===== config.mk =====
export PLATFORM = ihp-sg13g2
export DESIGN_NAME = ps2_kbd_event_rx
export DESIGN_NICKNAME = d
export VERILOG_FILES = /design/src/rtl/ps2_pkg.sv /design/src/rtl/ps2_frame_rx.sv /design/src/rtl/ps2_kbd_event_rx.sv
export SDC_FILE = /design/constraint.sdc
export NUM_CORES = 1
export LEC_CHECK = 0
export BUFFER_PORTS_ARGS = -buffer_cell sg13g2_buf_2
export CORE_ASPECT_RATIO = 1.75
export CORE_MARGIN = 22
export CORE_UTILIZATION = 35
export CTS_CLUSTER_DIAMETER = 80
export CTS_CLUSTER_SIZE = 6
export DETAILED_ROUTE_END_ITERATION = 6
export GPL_TIMING_DRIVEN = 0
export HOLD_SLACK_MARGIN = 0.03
export PLACE_DENSITY = 0.5
export SYNTH_ARGS = -nofsm -noshare
export SYNTH_HDL_FRONTEND = slang
export SYNTH_SLANG_ARGS = --single-unit

===== constraint.sdc =====
create_clock -name clk -period 2.7 [get_ports clk]
set_input_delay 0.675 -clock clk [delete_from_list [all_inputs] [get_ports clk]]
set_output_delay 0.675 -clock clk [all_outputs]
set_load 0.03 [all_outputs]

===== src/rtl/ps2_pkg.sv =====
// ps2_pkg: shared constants, key event layout and frame FSM encoding for the PS/2 keyboard receiver.
package ps2_pkg;
    localparam logic [7:0] PS2_PREFIX_EXT = 8'hE0;
    localparam logic [7:0] PS2_PREFIX_REL = 8'hF0;
    localparam logic [7:0] PS2_OVR0       = 8'h00;
    localparam logic [7:0] PS2_OVR1       = 8'hFF;
    localparam int         PS2_EV_W       = 10;

    typedef struct packed {
        logic       ext;
        logic       rel;
        logic [7:0] code;
    } ps2_ev_t;

    typedef enum logic [1:0] {ST_IDLE, ST_DATA, ST_PARITY, ST_STOP} frame_st_t;
endpackage


===== src/rtl/ps2_frame_rx.sv =====
// ps2_frame_rx: synchronises and filters the PS/2 pins and assembles parity/stop checked bytes with a frame timeout.
module ps2_frame_rx
    import ps2_pkg::*;
#(
    parameter int FILTER_LEN  = 4,
    parameter int TIMEOUT_CYC = 100000
) (
    input  logic       clk,
    input  logic       rst,
    input  logic       ps2clk_i,
    input  logic       ps2data_i,
    output logic [7:0] data_o,
    output logic       byte_valid_o,
    output logic       frame_err_o
);
    localparam int TW = $clog2(TIMEOUT_CYC + 1);
    logic [1:0]    ck_sync_q, dt_sync_q;
    logic          ck_s, dt_s, filt_q, filt_d, strobe, tmo_hit;
    logic [7:0]    fcnt_q, fcnt_d, sh_q, sh_d;
    logic [2:0]    idx_q, idx_d;
    logic          par_q, par_d, bv_q, bv_d, err_q, err_d;
    logic [TW-1:0] tmo_q, tmo_d;
    frame_st_t     st_q, st_d;

    assign ck_s         = ck_sync_q[1];
    assign dt_s         = dt_sync_q[1];
    assign data_o       = sh_q;
    assign byte_valid_o = bv_q;
    assign frame_err_o  = err_q | tmo_hit;

    // The filtered level only follows the pin after it has held FILTER_LEN cycles.
    always_comb begin
        fcnt_d = (ck_s == filt_q) ? '0 : fcnt_q + 8'd1;
        filt_d = filt_q;
        if (fcnt_d == 8'(FILTER_LEN)) begin
            filt_d = ~filt_q;
            fcnt_d = '0;
        end
        strobe = filt_q & ~filt_d;
    end

    always_comb begin
        st_d    = st_q;
        sh_d    = sh_q;
        idx_d   = idx_q;
        par_d   = par_q;
        bv_d    = 1'b0;
        err_d   = 1'b0;
        tmo_hit = (st_q != ST_IDLE) && (tmo_q == TW'(TIMEOUT_CYC));
        tmo_d   = (st_q == ST_IDLE || strobe) ? '0 : tmo_q + TW'(1);
        if (tmo_hit) begin
            st_d  = ST_IDLE;
            tmo_d = '0;
        end else if (strobe) begin
            case (st_q)
                ST_IDLE: begin
                    st_d  = dt_s ? ST_IDLE : ST_DATA;
                    idx_d = '0;
                end
                ST_DATA: begin
                    sh_d  = {dt_s, sh_q[7:1]};
                    idx_d = idx_q + 3'd1;
                    st_d  = (idx_q == 3'd7) ? ST_PARITY : ST_DATA;
                end
                ST_PARITY: begin
                    par_d = dt_s;
                    st_d  = ST_STOP;
                end
                default: begin
                    bv_d  = dt_s & (^{sh_q, par_q});
                    err_d = ~(dt_s & (^{sh_q, par_q}));
                    st_d  = ST_IDLE;
                end
            endcase
        end
    end

    always_ff @(posedge clk or posedge rst) begin
        if (rst) begin
            ck_sync_q <= 2'b11;
            dt_sync_q <= 2'b11;
            filt_q    <= 1'b1;
            fcnt_q    <= '0;
            st_q      <= ST_IDLE;
            sh_q      <= '0;
            idx_q     <= '0;
            par_q     <= 1'b0;
            bv_q      <= 1'b0;
            err_q     <= 1'b0;
            tmo_q     <= '0;
        end else begin
            ck_sync_q <= {ck_sync_q[0], ps2clk_i};
            dt_sync_q <= {dt_sync_q[0], ps2data_i};
            filt_q    <= filt_d;
            fcnt_q    <= fcnt_d;
            st_q      <= st_d;
            sh_q      <= sh_d;
            idx_q     <= idx_d;
            par_q     <= par_d;
            bv_q      <= bv_d;
            err_q     <= err_d;
            tmo_q     <= tmo_d;
        end
    end
endmodule


===== src/rtl/ps2_kbd_event_rx.sv =====
// ps2_kbd_event_rx: PS/2 keyboard front end folding E0/F0 prefixes into key events queued in a show-ahead FIFO.
module ps2_kbd_event_rx
    import ps2_pkg::*;
#(
    parameter int FILTER_LEN  = 4,
    parameter int FIFO_DEPTH  = 8,
    parameter int TIMEOUT_CYC = 100000
) (
    input  logic                          clk,
    input  logic                          rst,
    input  logic                          ps2clk,
    input  logic                          ps2data,
    output logic                          ev_valid,
    input  logic                          ev_ready,
    output logic [7:0]                    ev_code,
    output logic                          ev_ext,
    output logic                          ev_release,
    output logic [$clog2(FIFO_DEPTH):0]   ev_count,
    output logic                          overflow,
    output logic                          err_ind,
    input  logic                          clr_ovf
);
    localparam int AW = $clog2(FIFO_DEPTH);
    localparam int CW = AW + 1;
    logic [7:0]    rx_byte;
    logic          rx_bv, rx_err, ovr, pop, full, wr, drop;
    logic          ext_q, ext_d, rel_q, rel_d, push_q, push_d, ovf_q, ovf_d;
    ps2_ev_t       ev_q, ev_d, head;
    ps2_ev_t       mem [FIFO_DEPTH];
    logic [AW-1:0] wp_q, wp_d, rp_q, rp_d;
    logic [CW-1:0] cnt_q, cnt_d;

    ps2_frame_rx #(
        .FILTER_LEN (FILTER_LEN),
        .TIMEOUT_CYC(TIMEOUT_CYC)
    ) u_frame (
        .clk         (clk),
        .rst         (rst),
        .ps2clk_i    (ps2clk),
        .ps2data_i   (ps2data),
        .data_o      (rx_byte),
        .byte_valid_o(rx_bv),
        .frame_err_o (rx_err)
    );

    always_comb begin
        ext_d  = ext_q;
        rel_d  = rel_q;
        ev_d   = ev_q;
        push_d = 1'b0;
        ovr    = 1'b0;
        if (rx_bv) begin
            if (rx_byte == PS2_PREFIX_EXT) ext_d = 1'b1;
            else if (rx_byte == PS2_PREFIX_REL) rel_d = 1'b1;
            else begin
                ovr    = (rx_byte == PS2_OVR0) || (rx_byte == PS2_OVR1);
                push_d = ~ovr;
                ev_d   = {ext_q, rel_q, rx_byte};
                ext_d  = 1'b0;
                rel_d  = 1'b0;
            end
        end
    end

    // A push into a full FIFO is only lost when no pop frees a slot in the same cycle.
    always_comb begin
        pop   = ev_valid & ev_ready;
        full  = cnt_q == CW'(FIFO_DEPTH);
        wr    = push_q & (~full | pop);
        drop  = push_q & full & ~pop;
        wp_d  = wr ? wp_q + AW'(1) : wp_q;
        rp_d  = pop ? rp_q + AW'(1) : rp_q;
        cnt_d = cnt_q + CW'(wr) - CW'(pop);
        ovf_d = drop ? 1'b1 : clr_ovf ? 1'b0 : ovf_q;
    end

    always_ff @(posedge clk) begin
        if (wr) mem[wp_q] <= ev_q;
    end

    always_ff @(posedge clk or posedge rst) begin
        if (rst) begin
            ext_q  <= 1'b0;
            rel_q  <= 1'b0;
            push_q <= 1'b0;
            ev_q   <= '0;
            wp_q   <= '0;
            rp_q   <= '0;
            cnt_q  <= '0;
            ovf_q  <= 1'b0;
        end else begin
            ext_q  <= ext_d;
            rel_q  <= rel_d;
            push_q <= push_d;
            ev_q   <= ev_d;
            wp_q   <= wp_d;
            rp_q   <= rp_d;
            cnt_q  <= cnt_d;
            ovf_q  <= ovf_d;
        end
    end

    assign head       = mem[rp_q];
    assign ev_valid   = cnt_q != '0;
    assign ev_code    = ev_valid ? head.code : 8'h00;
    assign ev_ext     = ev_valid & head.ext;
    assign ev_release = ev_valid & head.rel;
    assign ev_count   = cnt_q;
    assign overflow   = ovf_q;
    assign err_ind    = rx_err | (rx_bv & ovr);
endmodule

**Yosys cells after proc, flatten, opt, wreduce, memory -nomap -nowiden**

Memories as Yosys holds them, arrays and structs flattened.
Index checks and enable logic that the tools add are counted.

- Muxes and demuxes: 31
- Eq/ne operators: 11
- Bitwise gates (word level): 21
- Reduce and logical (&&, ||, !) cells: 18
- Add/sub/neg operators: 7

Operator list:

| cell | count |
|---|---|
| 17-bit 2-to-1 mux | 2 |
| 8-bit equality test, second input constant | 3 |
| 8-bit 2-to-1 mux | 3 |
| 1-bit 2-to-1 mux | 21 |
| 17-bit by 1-bit adder with 17-bit output, second input constant | 1 |
| 17-bit equality test, second input constant | 1 |
| 3-bit AND reduction | 4 |
| 3-bit by 1-bit adder with 3-bit output, second input constant | 3 |
| 1-bit bitwise AND | 9 |
| 1-bit inverter | 9 |
| 9-bit parity | 1 |
| 8-bit by 1-bit adder with 8-bit output, second input constant | 1 |
| 8-bit by 3-bit equality test with 1-bit output, second input constant | 1 |
| 8-bit logical NOT | 1 |
| 2-bit nonzero test | 4 |
| 2-bit 2-to-1 mux | 3 |
| 2-bit case mux with 3 select lines | 1 |
| 3-bit case mux with 2 select lines | 1 |
| 4-bit by 1-bit adder with 4-bit output | 1 |
| 4-bit equality test, second input constant | 1 |
| 2-bit AND reduction | 2 |
| 4-bit nonzero test | 1 |
| 4-bit by 1-bit subtractor with 4-bit output | 1 |
| 3-bit equality test, second input constant | 1 |
| 9 further kinds | 12 |

- Register bits: 70
- Memories kept: 1
- Word-level logic and storage cells: 110
- Memory bits (writable): 80

Memory list:

| name | words | bits a word | rd ports | clocked after memory_dff | wr ports | line | RTL |
|---|---|---|---|---|---|---|---|
| mem | 8 | 10 | 1 | 0 | 1 | ps2_kbd_event_rx.sv:29 | `ps2_ev_t mem [FIFO_DEPTH];` |

**Logic depth before layout (Yosys ltp)**

Gate-level depths: netlist (run 1).

- Word-level depth: 9
- Mapped depth: 8
- Depth with buffers taken out: 5

**By module**

From an unflattened synthesis (run 1), not the netlist that was laid out.

- Cell total of the unflattened synthesis: 561
- Area total of the unflattened synthesis: 12,780.1 µm²

By module, submodules not included:

| module | area each (µm²) | cells each | instances |
|---|---|---|---|
| ps2_kbd_event_rx | 8,882.8 | 353 | 1 |
| ps2_frame_rx | 3,897.3 | 208 | 1 |

**Least setup slack after synthesis (run 1)**

Ideal clock, no wire load.

- Path kind: flip-flop to output port
- From: register rp_q[0]
- To: output ev_code[0]
- Stages on the path, launching flop included: 6
- Required time: 2.025 ns
- Setup slack: 0.981 ns
- Data arrival time: 1.044 ns
- Path buffers: 2
- Cell sequence: dfrbpq_1 buf_1 buf_2 mux4_1 nand2b_1 a21oi_1

- Word-level cells in the longest chain between the ends: 2

Ends and longest elaborated chain:

| element | line | RTL |
|---|---|---|
| start, declared | ps2_kbd_event_rx.sv:30 | `logic [AW-1:0] wp_q, wp_d, rp_q, rp_d;` |
| start signal, assigned | ps2_kbd_event_rx.sv:97 | `rp_q <= rp_d;` |
| memory 8 x 10 bit | -- |  |
| 8-bit 2-to-1 mux | ps2_kbd_event_rx.sv:105 | `assign ev_code = ev_valid ? head.code : 8'h00;` |
| end, declared | ps2_kbd_event_rx.sv:15 | `output logic [7:0] ev_code,` |

Every way passes these cells.

**Worst setup path in the final report (run 1)**

- From: register rp_q[0]
- To: output ev_code[6]

Same word-level chain as after synthesis.

==> results of run 1 <==
metal layers:
| metal | GRT usage (%) | wire length (um) |
|---|---|---|
| Metal5 | 0 | 0 |
| Metal4 | 0 | 593 |
| Metal3 | 7.276 | 8370 |
| Metal2 | 17.45 | 14940 |
how the worst max path moves through the flow:
| stage | to | from | cells after the start |
|---|---|---|---|
| finish | ev_code[6] | rp_q[0] | 7 |
| global route | ev_code[6] | rp_q[0] | 7 |
| CTS | ev_code[3] | rp_q[0] | 7 |
| detailed placement | ev_code[3] | rp_q[0] | 7 |
| global placement | ev_q[5] | rst | 2 |
| floorplan | ev_count[0] | rst | 1 |
cells in the mapped netlist, drive strengths merged, types with 5 or more instances:
| cell type | count |
|---|---|
| inv | 22 |
| xnor2 | 29 |
| mux4 | 20 |
| nor3 | 12 |
| nand2 | 27 |
| a21oi | 18 |
| and2 | 6 |
| nand4 | 11 |
| nor4 | 12 |
| dfrbpq | 150 |
| o21ai | 8 |
| mux2 | 103 |
| buf | 54 |
| nor2b | 5 |
| nand3 | 11 |
| xor2 | 9 |
| nand2b | 15 |
| or4 | 5 |
| nor2 | 40 |
per-stage QoR:
step / power (mW) / setup WS [ns] / instance area, sq um / std cells / setup TNS, ns
floorplan: 3.943 / 0.5961 / 13520 / 653 / 0
global placement: 4.131 / -0.01671 / 13710 / 674 / -0.2536
detailed placement: 4.183 / 0.4488 / 14010 / 715 / 0
CTS: 6.738 / 0.04451 / 15570 / 774 / 0
global route: 6.917 / 0.02430 / 15570 / 774 / 0
finish: 6.691 / 0.1613 / 15570 / 774 / 0
power by group through the flow:
stage	combinational, mW	sequential (mW)	clock, mW
floorplan	0.730	3.21	0
global placement	0.913	3.22	0
detailed placement	0.970	3.21	0
CTS	0.972	3.19	2.58
global route	1.03	3.19	2.69
finish	0.960	3.19	2.54
repair_timing:
action	in CTS	in global routing
gates resized for setup	0	1
endpoints found under the hold margin	0	0
setup endpoints to repair	0	7
kinds of logic (layout without fill, tap and decap cells):
family	after synthesis	in the layout	share of synthesized area [%]
buffers and inverters	76	197	5.310
XOR/XNOR	38	38	4.260
multiplexers	123	123	20.32
AO/OA/AOI/OAI	32	32	2.409
other	1	80	0.05605
AND/OR/NAND/NOR	154	154	10.90
flip-flops	150	150	56.75
layout make-up:
| type | count | area (sq um) |
|---|---|---|
| Clock buffer | 49 | 1504 |
| Tie cell | 80 | 580.6 |
| Buffer | 54 | 566.1 |
| Clock inverter | 10 | 54.43 |
| Inverter | 22 | 121.6 |
| Sequential cell | 150 | 7348 |
| Multi-Input combinational cell | 347 | 4906 |
| Timing Repair Buffer | 62 | 489.9 |
| Fill cell | 2161 | 21140 |
registers in the layout, summed over array words and instances, names as in the netlist:
register	count
u_frame.idx_q	3
u_frame.st_q	2
rp_q	3
u_frame.ck_sync_q	2
overflow	1
ev_q	10
ext_q	1
u_frame.filt_q	1
u_frame.data_o	8
ev_count	4
rel_q	1
wp_q	3
mem	80
u_frame.fcnt_q	8
u_frame.byte_valid_o	1
u_frame.dt_sync_q	2
u_frame.err_q	1
push_q	1
u_frame.tmo_q	17
u_frame.par_q	1
==> summary.txt, run 1 <==
Outcome
  • Status: finished, violations left
  • Violated checks: max-fanout violations

Min path
  • Worst hold path type: register to register
  • WHS Path Cells: 0
  • Hold path start: u_frame.dt_sync_q[0]
  • Hold Path Sink: u_frame.dt_sync_q[1]

Clock tree
  • CTS buffer count: between 40 and 50
  • Max H-tree Level: 5
  • Root buffer cell: buf_8
  • Clock Latency Late Sink: roughly 0.37 ns
  • CTS tree: done
  • Clock Tree Buf Depth: 3
  • Clock Pin Slew Worst Setup and Hold Paths: 0.03 ns
  • CTS Sinks: 150
  • Hold Buf Count CTS: 0
  • Post-CTS Setup Bufs: 0

Cells and area
  • Most frequent cells in the layout: dfrbpq_1 (150), mux2_1 (103), tiehi (80)
  • Fin nets: ~770
  • Share of layout cells above drive strength 1: 13.05%
  • Layout area overhead: 20.25%
  • Utilization after layout: 42.41%
  • Antenna cells: 0
  • Commonest non-fill, non-tap cell in the layout: dfrbpq_1

Pwr
  • Power Density: about 430 nW/um^2
  • Sw Ratio: between 10% and 20%
  • Clk pwr share: 38.0%
  • Max IR drop VDD: between 0.007 and 0.008 V
  • Sw power: 1.257 mW
  • Combinational share of power: 14.3%
  • Static leakage: 1418 nW
  • P_int: roughly 5.4 mW
  • Sequential power share: 47.6%

Logic synthesis
  • Sequential cell area fraction in the yosys report: approximately 57%
  • Area contributors post-synth: dfrbpq_1 (57%), mux2_1 (14%), mux4_1 (5.9%), xnor2_1 (3.3%), nor2_1 (2.2%)
  • Gate count of the mapped netlist: roughly 570
  • Avg Inst Size Synth: between 20 and 25 sq um
  • Top cell type's share of synthesized area: approximately 57%
  • Unique cell type count in the Yosys netlist: 36
  • Register bit total from synthesis: 150
  • Yosys Warn Count: 1
  • Syn Std Cell Area: ~13,000 sq um
  • Largest area contributor in the netlist: dfrbpq_1
  • Main flop type after synthesis: dfrbpq_1

Floorplan
  • IO Count: 23
  • Rows: 67
  • Die span in y: ~300 um
  • Core ar.: between 30,000 and 40,000 sq um
  • Die Area: roughly 57,000 sq um
  • DIE WIDTH: ~190 um
  • Tap Count: 0
  • Starting Density: around a third

Drt
  • DRT Pass-1 Iters: 4
  • First-iteration detailed-routing DRC count: roughly 220
  • DRT Wirelength: 23,900 um
  • Routed Antenna Nets: 0
  • Drt wl/cell: between 30 and 40 um
  • Drt drc: 0
  • Via-per-instance ratio: around 6.0
  • Via count: 4,651

Global routing
  • Largest net degree at the start of global routing: 17
  • First-pass GRT wire length: between 30,000 and 40,000 um
  • Vias in the first global route: 4,959
  • Initial antenna violation count: 2
  • Tot GR Track Use: between 5 and 6%
  • Remaining Overflow, GRT: 0

Setup path
  • CP required: 2.03 ns
  • CP endpoint kind: primary output
  • Reg-to-Reg End: mem[0][4]
  • RR Startpoint: ev_count[1]
  • Buf/Inv on CP: 4
  • Largest delay share family, worst path: buffers and inverters
  • Max incr delay on CP: between 0.3 and 0.4 ns
  • Crit-path cells: buf_1 > buf_2 > buf_1 > mux4_1 > nand2_1 > a21oi_1 > buf_2
  • Critical Path AT: between 1.5 and 2 ns
  • FF-to-FF setup slack: about 1.0 ns
  • Critical-path cell with the highest stage delay: buf_1
  • Crit Path Max Fanout: 8
  • Worst R2R Path Depth: 8
  • Critical path launch point type: register
  • Kind of critical path: register to primary output

STA
  • Worst hold margin: 0.1924 ns
  • Final hold vios: 0
  • Worst-Margin Slew: ~0.37 ns
  • Max-slew violation count: 0
  • Tmin final: about 2.5 ns
  • Max frequency: slightly below 400 MHz
  • Final setup violation count: 0
  • RSZ-0062 raised after global routing: false
  • Setup Skew: between 0.007 and 0.008 ns
  • Max-fanout violation count: 1
  • Slew headroom: a little under nine tenths
  • Tcrit/Tclk final: between 90% and 100%

Run
  • Max-cap viol count: 0

Place
  • Port buffer count: 21
  • Final weighted congestion in routability-driven placement: 0.4779
  • DP HPWL: between 15,000 and 20,000 um
No activity file was read; power rests on OpenSTA's default activity.
==> run 2: changes to the inputs <==
- CORE_ASPECT_RATIO: 1.75 -> not set
==> run 2 against run 1 <==
The flow still finishes with violations (max-fanout violations). Count of clock-buffer cells in the layout unchanged. Clock skew decreased by 0.0017 ns. Clock power about the same. Hold slack got worse by 0.0022 ns. Global-route usage decreased by 0.18 points. Critical path type unchanged. Largest cell class unchanged. Highest routed layer unchanged.
==> summary.txt, run 2 (synthesis gave the netlist of run 1 again) <==
Global routing
  • Initial antenna violation count: 0 (-2)
  • Tot GR Track Use: 5.699% (-0.18 points)
  • Remaining Overflow, GRT: 0 (unchanged)
  • Vias in the first global route: 5,044 (+1.7%)
  • First-pass GRT wire length: 35,690 um (-2.4%)
  • Largest net degree at the start of global routing: 17 (unchanged)

Cells and area
  • Share of layout cells above drive strength 1: 13.03% (-0.017 points)
  • Most frequent cells in the layout: dfrbpq_1 (150), mux2_1 (103), tiehi (80)
  • Commonest non-fill, non-tap cell in the layout: dfrbpq_1
  • Most flop-heavy register: mem
  • Antenna cells: 0 (unchanged)
  • Biggest regs: mem x80, u_frame.tmo_q x17, ev_q x10
  • Fin nets: 773 (+0.13%)
  • Max FFs per register: 80 (unchanged)
  • Layout area overhead: 20.30% (about the same)

Clock tree
  • Post-CTS Setup Bufs: 0 (unchanged)
  • Root buffer cell: buf_8
  • Clock Latency Late Sink: 0.37 ns (about the same)
  • Hold Buf Count CTS: 0 (unchanged)
  • CTS buffer count: 49 (unchanged)
  • Max H-tree Level: 5 (unchanged)
  • Resize count post-CTS: 0 (unchanged)
  • CTS Sinks: 150 (unchanged)
  • Clock Pin Slew Worst Setup and Hold Paths: 0.03 ns (about the same)
  • CTS tree: done
  • Clock Tree Buf Depth: 3 (unchanged)

Setup path
  • Crit Path Max Fanout: 8 (unchanged)
  • Largest delay share family, worst path: buffers and inverters
  • RR Startpoint: u_frame.st_q[1]
  • Buf/Inv on CP: 4 (unchanged)
  • Critical Path AT: 1.87 ns (about the same)
  • Crit-path cells: buf_1 > buf_2 > buf_1 > mux4_1 > nand2_1 > a21oi_1 > buf_2
  • CP required: 2.03 ns (about the same)
  • Kind of critical path: register to primary output
  • Crit path launch: rp_q[0]
  • Max incr delay on CP: 0.35 ns (about the same)
  • Critical path launch point type: register
  • Critical-path cell with the highest stage delay: buf_1
  • CP endpoint kind: primary output

STA
  • Tcrit/Tclk final: 94.43% (+0.41 points)
  • Setup TNS: 0 ns (unchanged)
  • Max frequency: 392.2 MHz (-0.43%)
  • Final setup violation count: 0 (unchanged)
  • Tmin final: 2.550 ns (+0.01094 ns)
  • Slew headroom: 84.42% (-0.65 points)
  • Final hold vios: 0 (unchanged)
  • RSZ-0062 raised after global routing: false
  • Setup Skew: 0.006235 ns (-0.001716 ns)
  • Max-fanout violation count: 1 (unchanged)
  • Worst-Margin Slew: 0.3907 ns (+0.01637 ns)
  • Max-slew violation count: 0 (unchanged)
  • Final worst slack: 0.1504 ns (-0.01094 ns)

Place
  • Setup WS pre-CTS: 0.4195 ns (-0.02936 ns)
  • Port buffer count: 21 (unchanged)
  • Final weighted congestion in routability-driven placement: 0.4736 (-0.90%)
  • DP HPWL: 17,100 um (-6.6%)

Pwr
  • Max IR drop VDD: 0.005951 V (-22%)
  • Sw power: 1.244 mW (-1.0%)
  • Static leakage: 1392 nW (-1.8%)
  • Sequential power share: 47.7% (about the same)
  • Power Density: 428.6 nW/um^2 (-0.25%)
  • Sw Ratio: 18.62% (-0.16 points)
  • Combinational share of power: 14.3% (about the same)
  • Clk pwr share: 38.0% (about the same)
  • P_int: 5.432 mW (about the same)

Floorplan
  • Starting Density: 35.69% (+0.41 points)
  • Die span in y: 236.4 um (-21%)
  • IO Count: 23 (unchanged)
  • Rows: 50 (-25%)
  • Core ar.: 36,290 sq um (-1.2%)
  • DIE WIDTH: 236.4 um (+25%)
  • Tap Count: 0 (unchanged)
  • Die Area: 55,860 sq um (-1.2%)

Drt
  • DRT Wirelength: 22,930 um (-4.1%)
  • Metal3 wire length: 10,190 um (+22%)
  • Via count: 4,484 (-3.6%)
  • Drt drc: 0 (unchanged)
  • Routed Antenna Nets: 0 (unchanged)
  • WL Metal4: 170 um (-71%)
  • Via-per-instance ratio: 5.786 (-3.7%)
  • Metal2 WL: 12,570 um (-16%)
  • DRT Pass-1 Iters: 4 (unchanged)
  • First-iteration detailed-routing DRC count: 164 (-24%)
  • Drt wl/cell: 29.58 um (-4.2%)

Run
  • Max-cap viol count: 0 (unchanged)

Min path
  • Hold path start: u_frame.ck_sync_q[0]
  • Worst hold path type: register to register

Outcome
  • Violated checks: max-fanout violations
  • Status: finished, violations left
==> run 2: power groups by stage <==
stage          Combinational (mW)  Clock (mW)  Sequential, mW
2_1_floorplan               0.730           0            3.21
3_3_place_gp                0.915           0            3.22
3_5_place_dp                0.966           0            3.22
4_1_cts                     0.970        2.58            3.19
5_1_grt                      1.02        2.68            3.19
6_report                    0.952        2.54            3.19
==> run 2: stage by stage <==
stage / cell area (sq um) / std cells / utilization, % / power [mW] / hold WS [ns]
floorplan: 13520 / 653 / - / 3.943 / 0.1836
global placement: 13710 / 674 / 37.79 / 4.132 / 0.1846
detailed placement: 14020 / 716 / 38.63 / 4.181 / 0.1842
CTS: 15580 / 775 / 42.93 / 6.735 / 0.1902
global route: 15580 / 775 / 42.93 / 6.902 / 0.1955
finish: 15580 / 775 / 42.93 / 6.677 / 0.1903
==> run 2: layer usage <==
metal   part of all wire [%]  global-route usage (%)
Metal2                    55                   14.12
Metal5                     0                       0
Metal4                  0.74                       0
Metal3                    44                   9.210
==> run 2: path summary, 6_finish.rpt <==
path                                        endpoint  slack, ns  depth (start not counted)
worst max-delay path                      ev_code[0]       0.15                          7
worst min-delay path            u_frame.ck_sync_q[1]       0.19                          0
worst max register to register      u_frame.idx_q[2]       1.05                          9
worst min register to register  u_frame.ck_sync_q[1]       0.19                          0
max in group asynchronous           u_frame.tmo_q[4]       1.30                          6
min in group asynchronous                     push_q       0.84                          4
==> run 2: area by class of cell <==
class / count / area, sq um
Buffer: 54 / 566.1
Clock buffer: 49 / 1504
Clock inverter: 10 / 54.43
Fill cell: 2121 / 20710
Inverter: 22 / 121.6
Multi-Input combinational cell: 347 / 4906
Sequential cell: 150 / 7348
Tie cell: 80 / 580.6
Timing Repair Buffer: 63 / 497.1
==> run 3: changes to the inputs <==
- ABC_AREA: not set -> 1
==> run 3 against run 2 <==
The run still ends with max-fanout violations unresolved. Power grew 3.7%. Clock skew rose by 0.012 ns. Die area is 1.6% lower. Wire length up 9.2%. Critical path depth up 2. Sequential power about the same. Global-route usage increased by 0.60 points. Count of clock-buffer cells in the layout unchanged. Sequential share of layout area is 0.55 points higher. Largest cell class unchanged.
==> summary.txt, run 3 <==
Outcome
  • Status: finished, violations left
  • Violated checks: max-fanout violations

Cells and area
  • Commonest non-fill, non-tap cell in the layout: dfrbpq_1
  • Antenna cells: 0 (unchanged)
  • Share of layout cells above drive strength 1: 9.466% (-3.6 points)
  • Fin nets: 991 (+28%)
  • Layout area overhead: 21.28%
  • Most frequent cells in the layout: dfrbpq_1 (150), nand2_1 (139), o21ai_1 (94)
  • Design area: 15,400 sq um (-1.2%)
  • Biggest regs: mem x80, u_frame.tmo_q x17, ev_q x10
  • Max FFs per register: 80 (unchanged)
  • Most flop-heavy register: mem

Logic synthesis
  • Main combinational cell family by area after synthesis: simple AND/OR/NAND/NOR gates
  • Gate count of the mapped netlist: 782 (+36%)
  • Cell with the most instances after synthesis: dfrbpq_1
  • Sequential cell area fraction in the yosys report: 57.88% (+1.1 points)
  • Largest area contributor in the netlist: dfrbpq_1
  • XOR/XNOR Fraction of Synth Area: 2.058% (-2.2 points)
  • Top cell type's share of synthesized area: 57.88% (+1.1 points)
  • Register bit total from synthesis: 150 (unchanged)
  • Avg Inst Size Synth: 16.24 sq um (-28%)
  • Post-synthesis compound-gate area fraction: 9.856% (+7.4 points)
  • Most instantiated cells after synthesis: dfrbpq_1 (150), nand2_1 (139), o21ai_1 (94)
  • Unique cell type count in the Yosys netlist: 31 (-14%)
  • Main flop type after synthesis: dfrbpq_1
  • Yosys Warn Count: 1 (unchanged)
  • Syn Std Cell Area: 12,700 sq um (-1.9%)
  • Mux contribution to synthesized area: 0% (-20 points)
  • Area contributors post-synth: dfrbpq_1 (58%), nand2_1 (7.9%), o21ai_1 (6.7%), nand3_1 (4.6%), nand2b_1 (3.4%)
  • Simple-gate portion of the synthesized area: 24.87% (+14 points)

Drt
  • Via-per-instance ratio: 5.591 (-3.4%)
  • First-iteration detailed-routing DRC count: 195 (+19%)
  • DRT Wirelength: 25,040 um (+9.2%)
  • Metal3 wire length: 11,580 um (+14%)
  • DRT Pass-1 Iters: 4 (unchanged)
  • WL Metal4: 216 um (+27%)
  • Via count: 5,552 (+24%)
  • Drt wl/cell: 25.21 um (-15%)
  • Metal2 WL: 13,250 um (+5.4%)
  • Routed Antenna Nets: 0 (unchanged)
  • Drt drc: 0 (unchanged)

Pwr
  • Max IR drop VDD: 0.02837 V (+380%)
  • Static leakage: 1357 nW (-2.6%)
  • Power Density: 449.7 nW/um^2 (+4.9%)

STA
  • Slew headroom: 86.28% (+1.9 points)
  • Setup Skew: 0.01799 ns (+0.01175 ns)
  • Max-slew violation count: 0 (unchanged)
  • Tmin final: 2.369 ns (-0.1806 ns)
  • Tcrit/Tclk final: 87.74% (-6.7 points)
  • Max-fanout violation count: 1 (unchanged)
  • RSZ-0062 raised after global routing: false
  • Final setup violation count: 0 (unchanged)
  • Worst-Margin Slew: 0.3441 ns (-0.04664 ns)
  • Final hold vios: 0 (unchanged)
  • Max frequency: 422.1 MHz (+7.6%)
  • Setup TNS: 0 ns (unchanged)

Floorplan
  • Starting Density: 35.34% (-0.34 points)
  • Die span in y: 234.5 um (-0.80%)
  • Tap Count: 0 (unchanged)
  • DIE WIDTH: 234.5 um (-0.80%)
  • Rows: 50 (unchanged)
  • Die Area: 54,970 sq um (-1.6%)
  • Core ar.: 35,930 sq um (-1.0%)
  • IO Count: 23 (unchanged)

Place
  • Port buffer count: 22 (+4.8%)
  • Placed inst area: 13,840 sq um (-1.3%)
  • DP HPWL: 18,470 um (+8.0%)
  • Final weighted congestion in routability-driven placement: 0.4666 (-1.5%)

Setup path
  • Worst R2R Path Depth: 12 (+3)
  • Largest delay share family, worst path: buffers and inverters
  • Crit-path cells: buf_1 > inv_1 > buf_1 > buf_1 > nand2b_1 > nand3_1 > nand3_1 > and3_1 > buf_2
  • Critical path launch point type: register
  • Critical-path cell with the highest stage delay: buf_1
  • Crit path launch: rp_q[0]
  • Critical Path AT: 1.69 ns (-0.18 ns)
  • CP endpoint kind: primary output
  • CP required: 2.03 ns (about the same)
  • Max incr delay on CP: 0.22 ns (-0.13 ns)
  • RR Startpoint: u_frame.filt_q
  • Crit. path cell count: 9 (+2)
  • FF-to-FF setup slack: 0.87 ns (-0.18 ns)
  • Worst setup path end: ev_code[3]
  • Buf/Inv on CP: 5 (+1)
  • Most frequent CP cell: buf_1
  • Reg-to-Reg End: u_frame.data_o[3]
  • Kind of critical path: register to primary output
  • Crit Path Max Fanout: 8 (unchanged)

Min path
  • Worst hold path type: register to register

Global routing
  • Initial antenna violation count: 0 (unchanged)
  • Tot GR Track Use: 6.302% (+0.60 points)
  • Remaining Overflow, GRT: 0 (unchanged)
  • First-pass GRT wire length: 39,180 um (+9.8%)
  • Largest net degree at the start of global routing: 17 (unchanged)
  • Vias in the first global route: 5,979 (+19%)

Clock tree
  • Clock Pin Slew Worst Setup and Hold Paths: 0.02 ns (about the same)
  • Max H-tree Level: 5 (unchanged)
  • Post-CTS Setup Bufs: 0 (unchanged)
  • Clock Tree Buf Depth: 3 (unchanged)
  • Clock Latency Late Sink: 0.38 ns (about the same)
  • CTS buffer count: 49 (unchanged)
  • CTS tree: done
  • CTS Sinks: 150 (unchanged)
  • Hold Buf Count CTS: 0 (unchanged)
  • Resize count post-CTS: 0 (unchanged)
  • Root buffer cell: buf_8

Run
  • Max-cap viol count: 0 (unchanged)
[run 3: power by group]
group / total (mW) / switching [mW] / internal, mW
clock network: 2.54 / 0.775 / 1.77
logic: 1.16 / 0.768 / 0.391
registers: 3.22 / 0.0544 / 3.17
total: 6.92 / 1.60 / 5.33
[run 3: layer usage]
metal	global-route usage (%)	part of all wire, %	vias up
Metal1	-	-	3046
Metal2	14.98	53	2479
Metal3	10.68	46	27
Metal4	0	0.86	0
Metal5	0	0	-
[run 3: final cells by class]
| class | instances | area [sq um] |
|---|---|---|
| buffer | 40 | 301.2 |
| clock buffer | 49 | 1504 |
| clock inverter | 10 | 54.43 |
| fill | 2208 | 20530 |
| inverter | 67 | 370.1 |
| multi-input combinational | 524 | 4670 |
| sequential | 150 | 7348 |
| tie | 80 | 580.6 |
| timing repair buffer | 73 | 569.7 |
[run 3: worst min-delay path by stage]
stage                           end  depth (start not counted)            startpoint
2_1_floorplan  u_frame.ck_sync_q[1]                          0  u_frame.ck_sync_q[0]
3_3_place_gp   u_frame.ck_sync_q[1]                          0  u_frame.ck_sync_q[0]
3_5_place_dp   u_frame.ck_sync_q[1]                          0  u_frame.ck_sync_q[0]
4_1_cts        u_frame.ck_sync_q[1]                          0  u_frame.ck_sync_q[0]
5_1_grt        u_frame.dt_sync_q[1]                          0  u_frame.dt_sync_q[0]
6_report       u_frame.ck_sync_q[1]                          0  u_frame.ck_sync_q[0]
[run 3: kinds of logic after synthesis]
logic type      count (synthesis)
simple gates                  372
flops                         150
compound gates                134
buf+inv                       107
xor+xnor                       18
other cells                     1
[run 3: worst reg2reg max path: cells and delay by family, from the launching register on]
family / cells / stage delay, ns
xor gates and xnor gates: 1 / 0.26
buffers and inverters: 4 / 0.56
DFF: 1 / 0.18
and+or+nand+nor: 7 / 0.69
[run 3: stage by stage]
step | total power [mW] | hold WS, ns | setup WS [ns] | instances | utilization, %
6_report | 6.924 | 0.1912 | 0.3310 | 993 | 42.86
2_1_floorplan | 3.992 | 0.1836 | 0.5961 | 861 | -
5_1_grt | 7.212 | 0.1993 | 0.1418 | 993 | 42.86
3_3_place_gp | 4.379 | 0.1842 | -0.08762 | 883 | 37.49
4_1_cts | 6.973 | 0.1914 | 0.2916 | 993 | 42.86
3_5_place_dp | 4.421 | 0.1845 | 0.6518 | 934 | 38.53
